$ cat src/rtl/seven_seg_scan_controller_if.sv
// Producer-to-display handshake for seven_seg_scan_controller.
// master = word producer (SD readout datapath), slave = scan controller.
interface seven_seg_scan_controller_if;
  logic [15:0] valueIn;
  logic [3:0]  dpIn;
  logic        valueValid;
  logic        valueReady;

  modport master (
    output valueIn,
    output dpIn,
    output valueValid,
    input  valueReady
  );

  modport slave (
    input  valueIn,
    input  dpIn,
    input  valueValid,
    output valueReady
  );
endinterface

$ cat src/rtl/seven_seg_scan_controller.sv
// Four-digit multiplexed seven-segment scan controller.
// Each digit slot lasts TICK_DIV cycles: BLANK_CYCLES of dead time (all anodes off),
// then the digit is driven. New words are buffered in a one-entry pending register and
// copied into the display word only when the scan wraps back into digit 0, so a frame
// never shows a mix of old and new nibbles. All outputs are registered and therefore
// trail the internal slot counter by one cycle.
// Optional feature macro: SEVEN_SEG_LEADING_ZERO_BLANK_EN (leading-zero suppression on
// digits 3..1; digit 0 always shown, decimal points still driven).
//
// state    | meaning
// ---------+------------------------------------------------------------
// ST_BLANK | slotCount < BLANK_CYCLES: anodes off, cathodes off
// ST_DRIVE | rest of the slot: anode[digit] low, cathodes show the glyph
module seven_seg_scan_controller #(
  parameter int TICK_DIV     = 100000,
  parameter int BLANK_CYCLES = 1000
) (
  input  logic                         cmosClock,
  input  logic                         reset,
  seven_seg_scan_controller_if.slave   value_if,
  output logic                         frameStart,
  output logic [3:0]                   sevenSegmentEnable,
  output logic [7:0]                   sevenSegmentData
);

  localparam int CW = (TICK_DIV > 2) ? $clog2(TICK_DIV) : 1;
  localparam logic [CW-1:0] SLOT_LAST  = CW'(TICK_DIV - 1);
  localparam logic [CW-1:0] BLANK_LAST = CW'(BLANK_CYCLES - 1);

  typedef enum logic {
    ST_BLANK = 1'b0,
    ST_DRIVE = 1'b1
  } state_t;

  // Segment pattern, active-high, {g,f,e,d,c,b,a}; b and d lowercase, 6/7/9 with tails.
  function automatic logic [6:0] hexseg(input logic [3:0] nib);
    logic [6:0] s;
    case (nib)
      4'h0: s = 7'h3F;
      4'h1: s = 7'h06;
      4'h2: s = 7'h5B;
      4'h3: s = 7'h4F;
      4'h4: s = 7'h66;
      4'h5: s = 7'h6D;
      4'h6: s = 7'h7D;
      4'h7: s = 7'h27;
      4'h8: s = 7'h7F;
      4'h9: s = 7'h6F;
      4'hA: s = 7'h77;
      4'hB: s = 7'h7C;
      4'hC: s = 7'h39;
      4'hD: s = 7'h5E;
      4'hE: s = 7'h79;
      default: s = 7'h71;
    endcase
    return s;
  endfunction

`ifdef SEVEN_SEG_LEADING_ZERO_BLANK_EN
  // True when digit d and every digit to its left hold zero; digit 0 is never suppressed.
  function automatic logic lead_zero(input logic [15:0] w, input logic [1:0] d);
    logic z;
    case (d)
      2'd3:    z = (w[15:12] == 4'h0);
      2'd2:    z = (w[15:8]  == 8'h00);
      2'd1:    z = (w[15:4]  == 12'h000);
      default: z = 1'b0;
    endcase
    return z;
  endfunction
`endif

  logic [CW-1:0] slot_q,       slot_d;
  logic [1:0]    digit_q,      digit_d;
  state_t        state_q,      state_d;
  logic [15:0]   disp_word_q,  disp_word_d;
  logic [3:0]    disp_dp_q,    disp_dp_d;
  logic [15:0]   pend_word_q,  pend_word_d;
  logic [3:0]    pend_dp_q,    pend_dp_d;
  logic          pend_full_q,  pend_full_d;
  logic          ready_q,      ready_d;
  logic          frame_start_q, frame_start_d;
  logic [3:0]    enable_q,     enable_d;
  logic [7:0]    data_q,       data_d;

  logic          slot_wrap;
  logic          accept;
  logic          commit;
  logic [3:0]    cur_nib;
  logic [6:0]    cur_seg;

  // Next-state logic: slot/digit sequencing, phase FSM, handshake, commit and output decode.
  always_comb begin
    slot_wrap   = (slot_q == SLOT_LAST);
    slot_d      = slot_wrap ? '0 : slot_q + CW'(1);
    digit_d     = slot_wrap ? digit_q + 2'd1 : digit_q;

    state_d = state_q;
    case (state_q)
      ST_BLANK: if (slot_q == BLANK_LAST) state_d = ST_DRIVE;
      ST_DRIVE: if (slot_wrap)            state_d = ST_BLANK;
      default:                            state_d = ST_BLANK;
    endcase

    // ready_q mirrors "pending empty", so accept and commit are mutually exclusive.
    accept = value_if.valueValid && ready_q;
    commit = slot_wrap && (digit_q == 2'd3) && pend_full_q;

    pend_word_d = pend_word_q;
    pend_dp_d   = pend_dp_q;
    pend_full_d = pend_full_q;
    disp_word_d = disp_word_q;
    disp_dp_d   = disp_dp_q;
    if (accept) begin
      pend_word_d = value_if.valueIn;
      pend_dp_d   = value_if.dpIn;
      pend_full_d = 1'b1;
    end else if (commit) begin
      disp_word_d = pend_word_q;
      disp_dp_d   = pend_dp_q;
      pend_full_d = 1'b0;
    end
    ready_d = ~pend_full_d;

    cur_nib = disp_word_q[{digit_q, 2'b00} +: 4];
    cur_seg = hexseg(cur_nib);
`ifdef SEVEN_SEG_LEADING_ZERO_BLANK_EN
    if (lead_zero(disp_word_q, digit_q)) cur_seg = 7'h00;
`endif

    if (state_q == ST_DRIVE) begin
      enable_d = ~(4'b0001 << digit_q);
      data_d   = ~{disp_dp_q[digit_q], cur_seg};
    end else begin
      enable_d = 4'b1111;
      data_d   = 8'hFF;
    end

    frame_start_d = (slot_q == '0) && (digit_q == 2'd0);
  end

  // State and output registers; synchronous reset restarts the scan at digit 0, slot 0.
  always_ff @(posedge cmosClock) begin
    if (reset) begin
      slot_q        <= '0;
      digit_q       <= 2'd0;
      state_q       <= ST_BLANK;
      disp_word_q   <= 16'h0000;
      disp_dp_q     <= 4'h0;
      pend_word_q   <= 16'h0000;
      pend_dp_q     <= 4'h0;
      pend_full_q   <= 1'b0;
      ready_q       <= 1'b1;
      frame_start_q <= 1'b0;
      enable_q      <= 4'b1111;
      data_q        <= 8'hFF;
    end else begin
      slot_q        <= slot_d;
      digit_q       <= digit_d;
      state_q       <= state_d;
      disp_word_q   <= disp_word_d;
      disp_dp_q     <= disp_dp_d;
      pend_word_q   <= pend_word_d;
      pend_dp_q     <= pend_dp_d;
      pend_full_q   <= pend_full_d;
      ready_q       <= ready_d;
      frame_start_q <= frame_start_d;
      enable_q      <= enable_d;
      data_q        <= data_d;
    end
  end

  assign value_if.valueReady = ready_q;
  assign frameStart          = frame_start_q;
  assign sevenSegmentEnable  = enable_q;
  assign sevenSegmentData    = data_q;

endmodule

$ cat src/flat_wrapper.sv
// flat-port wrapper written by rule: the top's interface ports become plain ports
module seven_seg_scan_controller_flat 
#(
  parameter int TICK_DIV     = 100000,
  parameter int BLANK_CYCLES = 1000
)
  (cmosClock, reset, frameStart, sevenSegmentEnable, sevenSegmentData, value_if_valueIn, value_if_dpIn, value_if_valueValid, value_if_valueReady);
  seven_seg_scan_controller_if value_if_i ();
  input  logic cmosClock;
  input  logic reset;
  output logic frameStart;
  output logic [3:0] sevenSegmentEnable;
  output logic [7:0] sevenSegmentData;
  input wire logic [$bits(value_if_i.valueIn)-1:0] value_if_valueIn;
  input wire logic [$bits(value_if_i.dpIn)-1:0] value_if_dpIn;
  input wire logic [$bits(value_if_i.valueValid)-1:0] value_if_valueValid;
  output wire logic [$bits(value_if_i.valueReady)-1:0] value_if_valueReady;
  assign value_if_i.valueIn = value_if_valueIn;
  assign value_if_i.dpIn = value_if_dpIn;
  assign value_if_i.valueValid = value_if_valueValid;
  assign value_if_valueReady = value_if_i.valueReady;
  seven_seg_scan_controller #(.TICK_DIV(TICK_DIV), .BLANK_CYCLES(BLANK_CYCLES)) u_core (.cmosClock(cmosClock), .reset(reset), .value_if(value_if_i), .frameStart(frameStart), .sevenSegmentEnable(sevenSegmentEnable), .sevenSegmentData(sevenSegmentData));
endmodule
$ cat config.mk
export PLATFORM = asap7
export DESIGN_NAME = seven_seg_scan_controller_flat
export DESIGN_NICKNAME = d
export VERILOG_FILES = /design/src/rtl/seven_seg_scan_controller_if.sv /design/src/rtl/seven_seg_scan_controller.sv /design/src/flat_wrapper.sv
export SDC_FILE = /design/constraint.sdc
export NUM_CORES = 1
export LEC_CHECK = 0
export BUFFER_PORTS_ARGS = -buffer_cell BUFx2_ASAP7_75t_R
export CAP_MARGIN = 20
export CORE_MARGIN = 1
export CORE_UTILIZATION = 35
export CORNER = TC
export DETAILED_ROUTE_END_ITERATION = 6
export GPL_TIMING_DRIVEN = 0
export PLACE_DENSITY_LB_ADDON = 0.2
export SYNTH_ARGS = -nofsm -noshare
export SYNTH_HDL_FRONTEND = slang
export SYNTH_SLANG_ARGS = --single-unit
$ cat constraint.sdc
# times in ps, capacitances in fF
create_clock -name cmosClock -period 410 [get_ports cmosClock]
set_clock_uncertainty 15 [all_clocks]
set_input_delay 41 -clock cmosClock [delete_from_list [all_inputs] [get_ports cmosClock]]
set_output_delay 41 -clock cmosClock [all_outputs]
set_load 1 [all_outputs]
==> out/results.ini, run 1 <==
[worst_setup_path]
critPathCaptureType=flip-flop
cpMostUsedCell=OR3x1
required_ps=450
crit_family=simple AND/OR/NAND/NOR gates
arrival_ps=356
start_kind=flip-flop
worstPathMaxFanout=7
slowest_delay_ps=73
slowest_stage=DFFHQNx1
cp_num_buf_inv=1
critical_path_class=reg -> reg
crit_chain=OR5x1 > BUFx6f > OR3x1 > OR3x1 > XOR2x2 > AND2x2

[sta]
tightest_slew_ps=74.8
setup_viol=0
period_share_pct=76.9
drv_slew=0
fin_setup_tns_ps=0
fin_ws_ps=94.5
period_needed_ps=315
maxSlewHeadroom_pct=76.6
timing.fmax_mhz=3170
finalHoldViolCount=0
rsz0062_at_grt=no

[floorplan]
die_y_um=13.8
die-area_um2=191
start_util_pct=35.7
fp-row-count=43
io_pins=37
die_width_um=13.8
core_area_um2=137

[synthesis]
yosys_warnings=1
synth_fp_nets=376
synthCells=353
post-synth-top-area-cell=DFFHQNx1
synth_top_area_share_pct=44.8
postSynthAreaPerCell_um2=0.138
ys_ff_latch=75
synth.distinct_cells=35
seq_area_frac_synth_pct=44.8
synthTopCellsByArea=DFFHQNx1, OA211x2, NAND2x1, INVx1, AND3x1
ys.flop_type=DFFHQNx1
netlist_area_um2=48.8
async_flop_share_pct=0

[cells_and_area]
drive_above_1_share_pct=42.4
instances_no_fill=511
syn_to_final_growth_pct=16.9
fin_nets=444
design_area_um2=57.1
diodes=0

[drt]
wl_per_cell_um=1.63
vias=3129
routed_wirelength_um=831
m2_length_um=375
drt_drc_violations_left=0
ant_nets=0
drtIter0Drc=90
wl_m3_um=364
first_pass_iters=4
wl_m4_um=60
via_per_inst=6.12

[power]
p_per_area_mw_per_mm2=6900
ir_drop_mv=2.01
leakage_uw=0.0537

[clock_network]
ctsHtreeMaxLevel=3
cts_setup_buffers=0
cts.sinks=75
cts_buffers=9
cts_tree=done
clkSlewWorstSetupHoldPaths_ps=23
cts_max_path_buffers=2
insertion_delay_ps=64
clock-root-buffer=BUFx4

[outcome]
status=finished, final reports clean

[job]
max_cap_violations=0

[global_routing]
grt_overflow=0
grt_pass1_wl_um=1360
grt.total_usage_pct=5.64
grt_max_degree=12
grt_pass1_vias=2958

[hold_path]
hp-class=in -> reg

[placement]
dp.final_hpwl_um=604
io_buffers=35
dpl.cell_count=474
pre_cts_ws_ps=91.8
gp_congestion=0.511
place_area_um2=53.9

[final timing paths]
path / startpoint / end / slack (ps) / depth (start not counted)
setup / recovery: u_core.slot_q[0]$_SDFF_PP0_ / u_core.slot_q[12]$_SDFF_PP0_ / 95 / 6
hold / removal: reset / u_core.value_if.valueReady$_SDFF_PP1_ / 8 / 3
setup reg to reg: u_core.slot_q[0]$_SDFF_PP0_ / u_core.slot_q[12]$_SDFF_PP0_ / 95 / 6
hold reg to reg: u_core.pend_full_q$_SDFF_PP0_ / u_core.pend_full_q$_SDFF_PP0_ / 54 / 2
[worst reg2reg max path, stage by stage (launching register included)]
cell	delay, ps
DFFHQNx1	73
OR5x1	54
BUFx6f	24
OR3x1	42
OR3x1	43
XOR2x2	37
AND2x2	19
[per-layer routing]
| metal | global-route usage [%] | vias to the layer above | part of all wire, % |
|---|---|---|---|
| M6 | 0 | 0 | 0 |
| M3 | 9.85 | 130 | 44 |
| M2 | 13.1 | 1624 | 45 |
| M5 | 2.93 | 0 | 3.7 |
| M1 | - | 1349 | - |
| M4 | 2.04 | 26 | 7.2 |
| M7 | 0 | - | 0 |
[cells in the mapped netlist, types with 4 or more instances]
library cell and number:
AND3x1 18, NAND2x1 62, DFFHQNx1 75, AND2x2 13, OR2x2 10, AOI211x1 4
AND4x1 8, BUFx2 14, OR3x1 10, AO211x2 5, INVx1 39, NOR2x1 7
AO21x1 7, OA211x2 49
[through the flow]
stage	util, %	hold slack [ps]	power [uW]
finish	41.7	7.81	394
detailed placement	39.4	50.3	263
CTS	41.7	4.48	398
global placement	39.4	50.0	263
floorplan	-	45.4	257
global route	41.7	2.62	407
[cells in the final DEF (no fill, tap or decap), types with 3 or more instances in the layout]
cell type   n
AND2x2     13
AND3x1     18
AND4x1      8
AO211x2     5
AO21x1      7
AOI211x1    4
BUFx2      73
BUFx3       3
BUFx4       9
DFFHQNx1   75
INVx1      39
NAND2x1    62
NOR2x1      7
OA211x2    49
OAI21x1     3
OR2x2      10
OR3x1      10
XOR2x2      3
[sequential cells by signal (all words and copies together) (netlist names), 2 cells and up]
register / flops
u_core.digit_q: 2
u_core.pend_dp_q: 4
u_core.slot_q: 17
u_core.pend_word_q: 16
u_core.disp_dp_q: 4
u_core.disp_word_q: 16
u_core.sevenSegmentEnable: 4
u_core.sevenSegmentData: 8
[power by group]
part           internal, uW  leakage [uW]  switching [uW]
sequential              223        0.0165            5.41
clock                  64.2       0.00187            71.9
combinational          16.7        0.0353            12.5
[timing repair]
action                    CTS  global route
hold buffers               22             0
hold endpoints to repair   22             0
resized for setup           0             0
[kinds of logic (layout without fill, tap and decap cells)]
kind of cell    Yosys count  after routing  share of synthesized area (%)
buf+inv                  60            132                           7.62
xor+xnor                  4              4                           1.31
flops                    75             75                           44.8
compound gates           77             77                           20.5
simple gates            137            137                           25.8
[area by class of cell]
cell class,count,area [um^2]
fillers,707,79.6
multi-input cells,218,23.2
flip-flops and latches,75,21.9
repair buffers,57,4.16
well taps,86,2.51
plain buffers,20,1.95
inverters,40,1.76
clock buffers,14,1.50
clock inverters,1,0.0729
Note: power is estimated with default switching activity, not from simulation.
==> run 2: changes to the inputs <==
ABC_AREA = 1   (was unset)
clock period = 260 ps   (was 410 ps; I/O delays follow)
==> out/results.ini, run 2 <==
[outcome]
status=complete, but fails checks  ; was finished, final reports clean
violations=negative setup slack

[clock_network]
cts_max_path_buffers=2  ; unchanged
cts_buffers=9  ; unchanged
clock-root-buffer=BUFx4  ; unchanged
clkSlewWorstSetupHoldPaths_ps=24  ; was 23 ps
cts.sinks=75  ; unchanged
insertion_delay_ps=64  ; about the same
cts_tree=done  ; unchanged
ctsHtreeMaxLevel=3  ; unchanged

[sta]
rsz0062_at_grt=yes  ; was no
fin_ws_ps=-4.88  ; was 94.5 ps
timing.fmax_mhz=3780  ; was 3170 MHz
period_needed_ps=265  ; was 315 ps
setup_viol=14  ; was 0
drv_slew=0  ; unchanged
finalHoldViolCount=0  ; unchanged
maxSlewHeadroom_pct=71.4  ; was 76.6%
tightest_slew_ps=91.5  ; was 74.8 ps
fin_setup_tns_ps=-22.3  ; was 0 ps
period_share_pct=102  ; was 76.9%

[synthesis]
seq_area_frac_synth_pct=36.8  ; was 44.8%
synth.distinct_cells=33  ; was 35
ys_ff_latch=75  ; unchanged
postSynthAreaPerCell_um2=0.129  ; was 0.138 um^2
synth_fp_nets=483  ; was 376
async_flop_share_pct=0  ; unchanged
yosys-top-cells-count=INVx1, DFFHQNx1, OA21x2, OAI21x1, NAND2x1  ; was DFFHQNx1, NAND2x1, OA211x2, INVx1, AND3x1
ys.flop_type=DFFHQNx1  ; unchanged
synthTopCellsByArea=DFFHQNx1, NAND3x1, OAI21x1, OA21x2, AOI21x1  ; was DFFHQNx1, OA211x2, NAND2x1, INVx1, AND3x1
synth_top_area_share_pct=36.8  ; was 44.8%
netlist_area_um2=59.4  ; was 48.8 um^2
yosysMostFrequentCell=INVx1  ; was DFFHQNx1
yosys_warnings=1  ; unchanged
synthCells=460  ; was 353
post-synth-top-area-cell=DFFHQNx1  ; unchanged

[global_routing]
grtUsagem4_pct=1.36  ; was 2.04%
grt.total_usage_pct=5.87  ; was 5.64%
grtUsagem2_pct=14.0  ; was 13.1%
grt_pass1_wl_um=1740  ; was 1360 um
grt_overflow=0  ; unchanged
grt_max_degree=13  ; was 12
grt_pass1_vias=3894  ; was 2,958
use_m3_pct=11.1  ; was 9.85%
grt.busiest_layer=M2  ; unchanged

[floorplan]
start_util_pct=36.1  ; was 35.7%
fp-row-count=47  ; was 43
die-area_um2=226  ; was 191 um^2
io_pins=37  ; unchanged
die_width_um=15.0  ; was 13.8 um
die_y_um=15.0  ; was 13.8 um
core_area_um2=164  ; was 137 um^2

[placement]
io_buffers=35  ; unchanged
dpl.cell_count=589  ; was 474
pre_cts_ws_ps=-24.2  ; was 91.8 ps
gp_congestion=0.539  ; was 0.511
dp.final_hpwl_um=747  ; was 604 um

[drt]
via_per_inst=5.68  ; was 6.12
routed_wirelength_um=1050  ; was 831 um
vias=4016  ; was 3,129
first_pass_iters=2  ; was 4
wl_per_cell_um=1.49  ; was 1.63 um
drt_drc_violations_left=0  ; unchanged
drtIter0Drc=30  ; was 90
ant_nets=0  ; unchanged

[cells_and_area]
final_cell_mix=BUFx2, INVx1, DFFHQNx1  ; was DFFHQNx1, BUFx2, NAND2x1
top_regs=u_core.slot_q (17), u_core.disp_word_q (16), u_core.pend_word_q (16)  ; unchanged
fin_nets=632  ; was 444
instances_no_fill=707  ; was 511
syn_to_final_growth_pct=30.2  ; was 16.9%
diodes=0  ; unchanged
layout_commonest_cell=BUFx2  ; was DFFHQNx1
largest_register_ffs=17  ; unchanged
regMostFlops=u_core.slot_q  ; unchanged
drive_above_1_share_pct=47.1  ; was 42.4%

[hold_path]
worstHoldPathCells=4  ; was 3
holdPathEnd=u_core.pend_dp_q[1]$_SDFFE_PP0P_  ; was u_core.value_if.valueReady$_SDFF_PP1_
worstHoldStart=value_if_dpIn[1]  ; was reset
hp-class=in -> reg  ; unchanged

[worst_setup_path]
worstPathMaxFanout=10  ; was 7
r2r_cells=7  ; was 6
critical_path_class=reg -> reg  ; unchanged
r2r_slack_ps=-5  ; was 95 ps
start_kind=flip-flop  ; unchanged
r2r-start=u_core.digit_q[1]$_SDFFE_PP0P_  ; was u_core.slot_q[0]$_SDFF_PP0_
rr_endpoint=u_core.disp_dp_q[1]$_SDFFE_PP0P_  ; was u_core.slot_q[12]$_SDFF_PP0_
critPathCaptureType=flip-flop  ; unchanged
arrival_ps=299  ; was 356 ps
required_ps=294  ; was 450 ps

[power]
p_per_area_mw_per_mm2=8790  ; was 6900 mW/mm^2
leakage_uw=0.0773  ; was 0.0537 uW
ir_drop_mv=2.86  ; was 2.01 mV

[job]
max_cap_violations=0  ; unchanged

[run 2: cell types whose count changed in the layout (fill, tap and decap cells not counted), sizes merged, moves of 8 or more]
cell and change:
AND3 -8, AOI21 +32, BUF +82, INV +48, NAND2 -19, NAND3 +27, NOR2 +39, OA21 +40
OA211 -49, OAI21 +33
[run 2: layout make-up]
cell class | count | area, um^2
Fill cell | 863 | 87.1
Multi-Input combinational cell | 276 | 33.3
Sequential cell | 75 | 21.9
Timing Repair Buffer | 138 | 11.0
Inverter | 87 | 4.14
Tap cell | 94 | 2.74
Buffer | 22 | 2.45
Clock buffer | 13 | 1.75
Clock inverter | 2 | 0.175
[run 2: per-layer routing]
metal / vias up / wire [um]
M4: 23 / 42
M2: 2162 / 475
M7: - / 0
M1: 1737 / -
M6: 0 / 0
M3: 94 / 504
M5: 0 / 29
[run 2: logic make-up (layout without fill, tap and decap cells)]
kind of cell	after synthesis	in the layout	share of synthesized area [%]
buffers and inverters	109	262	10.7
AND/OR/NAND/NOR	151	151	28.7
XOR/XNOR	6	6	1.62
flip-flops	75	75	36.8
AO/OA/AOI/OAI	119	119	22.1
[run 2: repair_timing]
action / CTS / global route
gates cloned: 1 / 2
gates resized for setup: 11 / 29
endpoints found under the hold margin: 26 / 10
endpoints found under the setup margin: 46 / 39
hold buffers: 53 / 10
pin swaps: 17 / 19
setup buffers: 28 / 9
[run 2: metrics by stage]
step	util, %	hold slack (ps)	instance area [um^2]	total power (uW)
3_5_place_dp	39.4	38.4	64.8	423
6_report	47.1	3.28	77.4	680
4_1_cts	44.7	0.0802	73.6	681
5_1_grt	47.1	0.160	77.4	699
2_1_floorplan	-	21.8	59.5	412
3_3_place_gp	39.4	38.3	64.8	423
[run 2: worst max-delay path by stage]
stage | start | endpoint | slack (ps) | cells after the start
after detailed placement | u_core.slot_q[0]$_SDFF_PP0_ | u_core.slot_q[3]$_SDFF_PP0_ | -24 | 7
final | u_core.digit_q[1]$_SDFFE_PP0P_ | u_core.disp_dp_q[1]$_SDFFE_PP0P_ | -5 | 7
after global routing | u_core.digit_q[1]$_SDFFE_PP0P_ | u_core.disp_dp_q[1]$_SDFFE_PP0P_ | -13 | 7
after floorplan | u_core.slot_q[0]$_SDFF_PP0_ | u_core.slot_q[12]$_SDFF_PP0_ | -2 | 7
after global placement | u_core.slot_q[0]$_SDFF_PP0_ | u_core.slot_q[3]$_SDFF_PP0_ | -25 | 7
after CTS | u_core.digit_q[0]$_SDFFE_PP0P_ | u_core.sevenSegmentData[3]$_SDFF_PP1_ | -4 | 9
[run 2: power breakdown]
group / total [uW] / switching, uW / internal (uW) / leakage (uW)
registers: 354 / 3.46 / 351 / 0.0165
clock network: 252 / 121 / 131 / 0.00251
logic: 73.6 / 34.0 / 39.6 / 0.0583
total: 680 / 158 / 522 / 0.0773
[run 2: worst max-delay path, cell delays in order (launching register included)]
cell and delay (ps):
DFFHQNx1 56, BUFx12 33, NOR2x2 19, AND3x1 27, BUFx3 21, BUFx4 45, NAND3x1 17, AOI21x1 13
==> run 3: changes to the inputs <==
CORE_UTILIZATION = 50   (was 35)
SLEW_MARGIN = 30   (was unset)
==> out/results.ini, run 3 (same netlist as run 2, synthesis figures left out) <==
[outcome]
status=complete, but fails checks  ; unchanged
violations=negative setup slack  ; unchanged

[floorplan]
io_pins=37  ; unchanged
die_width_um=12.9  ; was 15.0 um
start_util_pct=50.7  ; was 36.1%
die-area_um2=166  ; was 226 um^2
fp-row-count=40  ; was 47
die_y_um=12.9  ; was 15.0 um
core_area_um2=117  ; was 164 um^2

[power]
p_per_area_mw_per_mm2=8690  ; was 8790 mW/mm^2
ir_drop_mv=4.92  ; was 2.86 mV
p_total_uw=667  ; was 680 uW
leakage_uw=0.0793  ; was 0.0773 uW

[worst_setup_path]
critical_path_class=reg -> reg  ; unchanged
slowest_delay_ps=59  ; was 56 ps
start_kind=flip-flop  ; unchanged
arrival_ps=301  ; was 299 ps
cpMostUsedCell=NOR2x1
required_ps=295  ; was 294 ps
worstPathMaxFanout=5  ; was 10
critPathCaptureType=flip-flop  ; unchanged
crit_chain=INVx2 > NOR2x1 > NAND3x1 > NOR2x2 > NAND3x2 > BUFx3 > XOR2x2 > NOR2x1  ; was BUFx12 > NOR2x2 > AND3x1 > BUFx3 > BUFx4 > NAND3x1 > AOI21x1
slowest_stage=DFFHQNx1  ; unchanged

[drt]
wl_m3_um=508  ; was 504 um
wl_m4_um=60  ; was 42 um
m2_length_um=442  ; was 475 um
first_pass_iters=3  ; was 2
drtIter0Drc=67  ; was 30
vias=4068  ; was 4,016
wl_per_cell_um=1.50  ; was 1.49 um
ant_nets=0  ; unchanged
drt_drc_violations_left=0  ; unchanged
routed_wirelength_um=1030  ; was 1050 um
via_per_inst=5.90  ; was 5.68

[sta]
finalHoldViolCount=0  ; unchanged
drv_slew=0  ; unchanged
rsz0062_at_grt=yes  ; unchanged
maxSlewHeadroom_pct=71.0  ; was 71.4%
period_share_pct=102  ; about the same
fin_ws_ps=-6.10  ; was -4.88 ps
timing.fmax_mhz=3760  ; was 3780 MHz
period_needed_ps=266  ; was 265 ps
setup_viol=23  ; was 14
fin_setup_tns_ps=-61.2  ; was -22.3 ps
tightest_slew_ps=92.8  ; was 91.5 ps

[global_routing]
grt_pass1_vias=3861  ; was 3,894
grt_pass1_wl_um=1710  ; was 1740 um
grt_max_degree=12  ; was 13
grt_overflow=0  ; unchanged
grt.total_usage_pct=7.83  ; was 5.87%

[placement]
io_buffers=35  ; unchanged
gp_congestion=0.546  ; was 0.539
dpl.cell_count=575  ; was 589
dp.final_hpwl_um=700  ; was 747 um

[cells_and_area]
layout_commonest_cell=BUFx2  ; unchanged
instances_no_fill=690  ; was 707
diodes=0  ; unchanged
regMostFlops=u_core.slot_q  ; unchanged
syn_to_final_growth_pct=29.2  ; was 30.2%
top_regs=u_core.slot_q (17), u_core.disp_word_q (16), u_core.pend_word_q (16)  ; unchanged
drive_above_1_share_pct=46.4  ; was 47.1%
fin_nets=630  ; was 632
final_cell_mix=BUFx2, INVx1, DFFHQNx1  ; unchanged
largest_register_ffs=17  ; unchanged

[clock_network]
cts_buffers=9  ; unchanged
cts.sinks=75  ; unchanged
clkSlewWorstSetupHoldPaths_ps=24  ; about the same
cts_max_path_buffers=2  ; unchanged
clock-root-buffer=BUFx4  ; unchanged
insertion_delay_ps=63  ; was 64 ps
cts_tree=done  ; unchanged
ctsHtreeMaxLevel=3  ; unchanged

[hold_path]
hp-class=in -> reg  ; unchanged

[job]
max_cap_violations=0  ; unchanged

run 3: cell count changes in the layout (fill, tap and decap cells not counted), moves of 3 or more:
cell / delta
BUFx10: +3
BUFx2: -14
BUFx3: +8
BUFx4f: -5
BUFx6f: +8
NAND3x1: +4
NAND3x2: -4
run 3: critical path, delay by kind of cell (launching register included):
kind                      cells  cell delay [ps]
and+or+nand+nor               5              105
xor gates and xnor gates      1               28
buffers and inverters         2               44
DFF                           1               59
run 3: power breakdown:
| part | switching [uW] | internal, uW |
|---|---|---|
| logic | 32.6 | 37.0 |
| clock network | 113 | 130 |
| registers | 3.46 | 351 |
| total | 149 | 518 |
run 3: area by class of cell:
class                           count  area (um^2)
Timing Repair Buffer              136         11.3
Sequential cell                    75         21.9
Multi-Input combinational cell    276         32.8
Tap cell                           80         2.33
Clock buffer                       14         1.81
Inverter                           87         4.14
Buffer                             22         2.51
Fill cell                         599         40.4
run 3: timing repair:
item / CTS / global route
setup buffers: 31 / 16
pin swaps: 24 / 28
hold endpoints to repair: 24 / 5
hold buffers: 44 / 5
gates resized for setup: 20 / 25
gates cloned: 3 / 2
setup endpoints to repair: 46 / 46
run 3: layer usage:
layer	track usage (%)	vias to the layer above	part of all wire, %
M1	-	1735	-
M4	2.04	22	5.8
M3	15.4	129	49
M5	2.48	0	2.1
M2	18.4	2182	43
M6	0	0	0
M7	0	-	0
run 3: metrics by stage:
stage | area (um^2) | setup WS [ps] | hold WS, ps | utilization [%]
floorplan | 59.5 | -1.82 | 21.8 | -
global placement | 64.4 | -21.9 | 38.3 | 55.0
detailed placement | 64.4 | -20.9 | 38.4 | 55.0
CTS | 73.7 | -6.55 | 1.64 | 62.8
global route | 76.8 | -16.6 | 0.0785 | 65.5
finish | 76.8 | -6.10 | 3.37 | 65.5
run 3: final timing paths:
check                              startpoint                               end  slack [ps]  cells past startpoint
setup reg to reg  u_core.slot_q[5]$_SDFF_PP0_    u_core.digit_q[0]$_SDFFE_PP0P_          -6                      8
setup / recovery  u_core.slot_q[5]$_SDFF_PP0_    u_core.digit_q[0]$_SDFFE_PP0P_          -6                      8
hold / removal               value_if_dpIn[1]  u_core.pend_dp_q[1]$_SDFFE_PP0P_           3                      4
hold reg to reg     u_core.state_q$_SDFF_PP0_         u_core.state_q$_SDFF_PP0_          39                      1
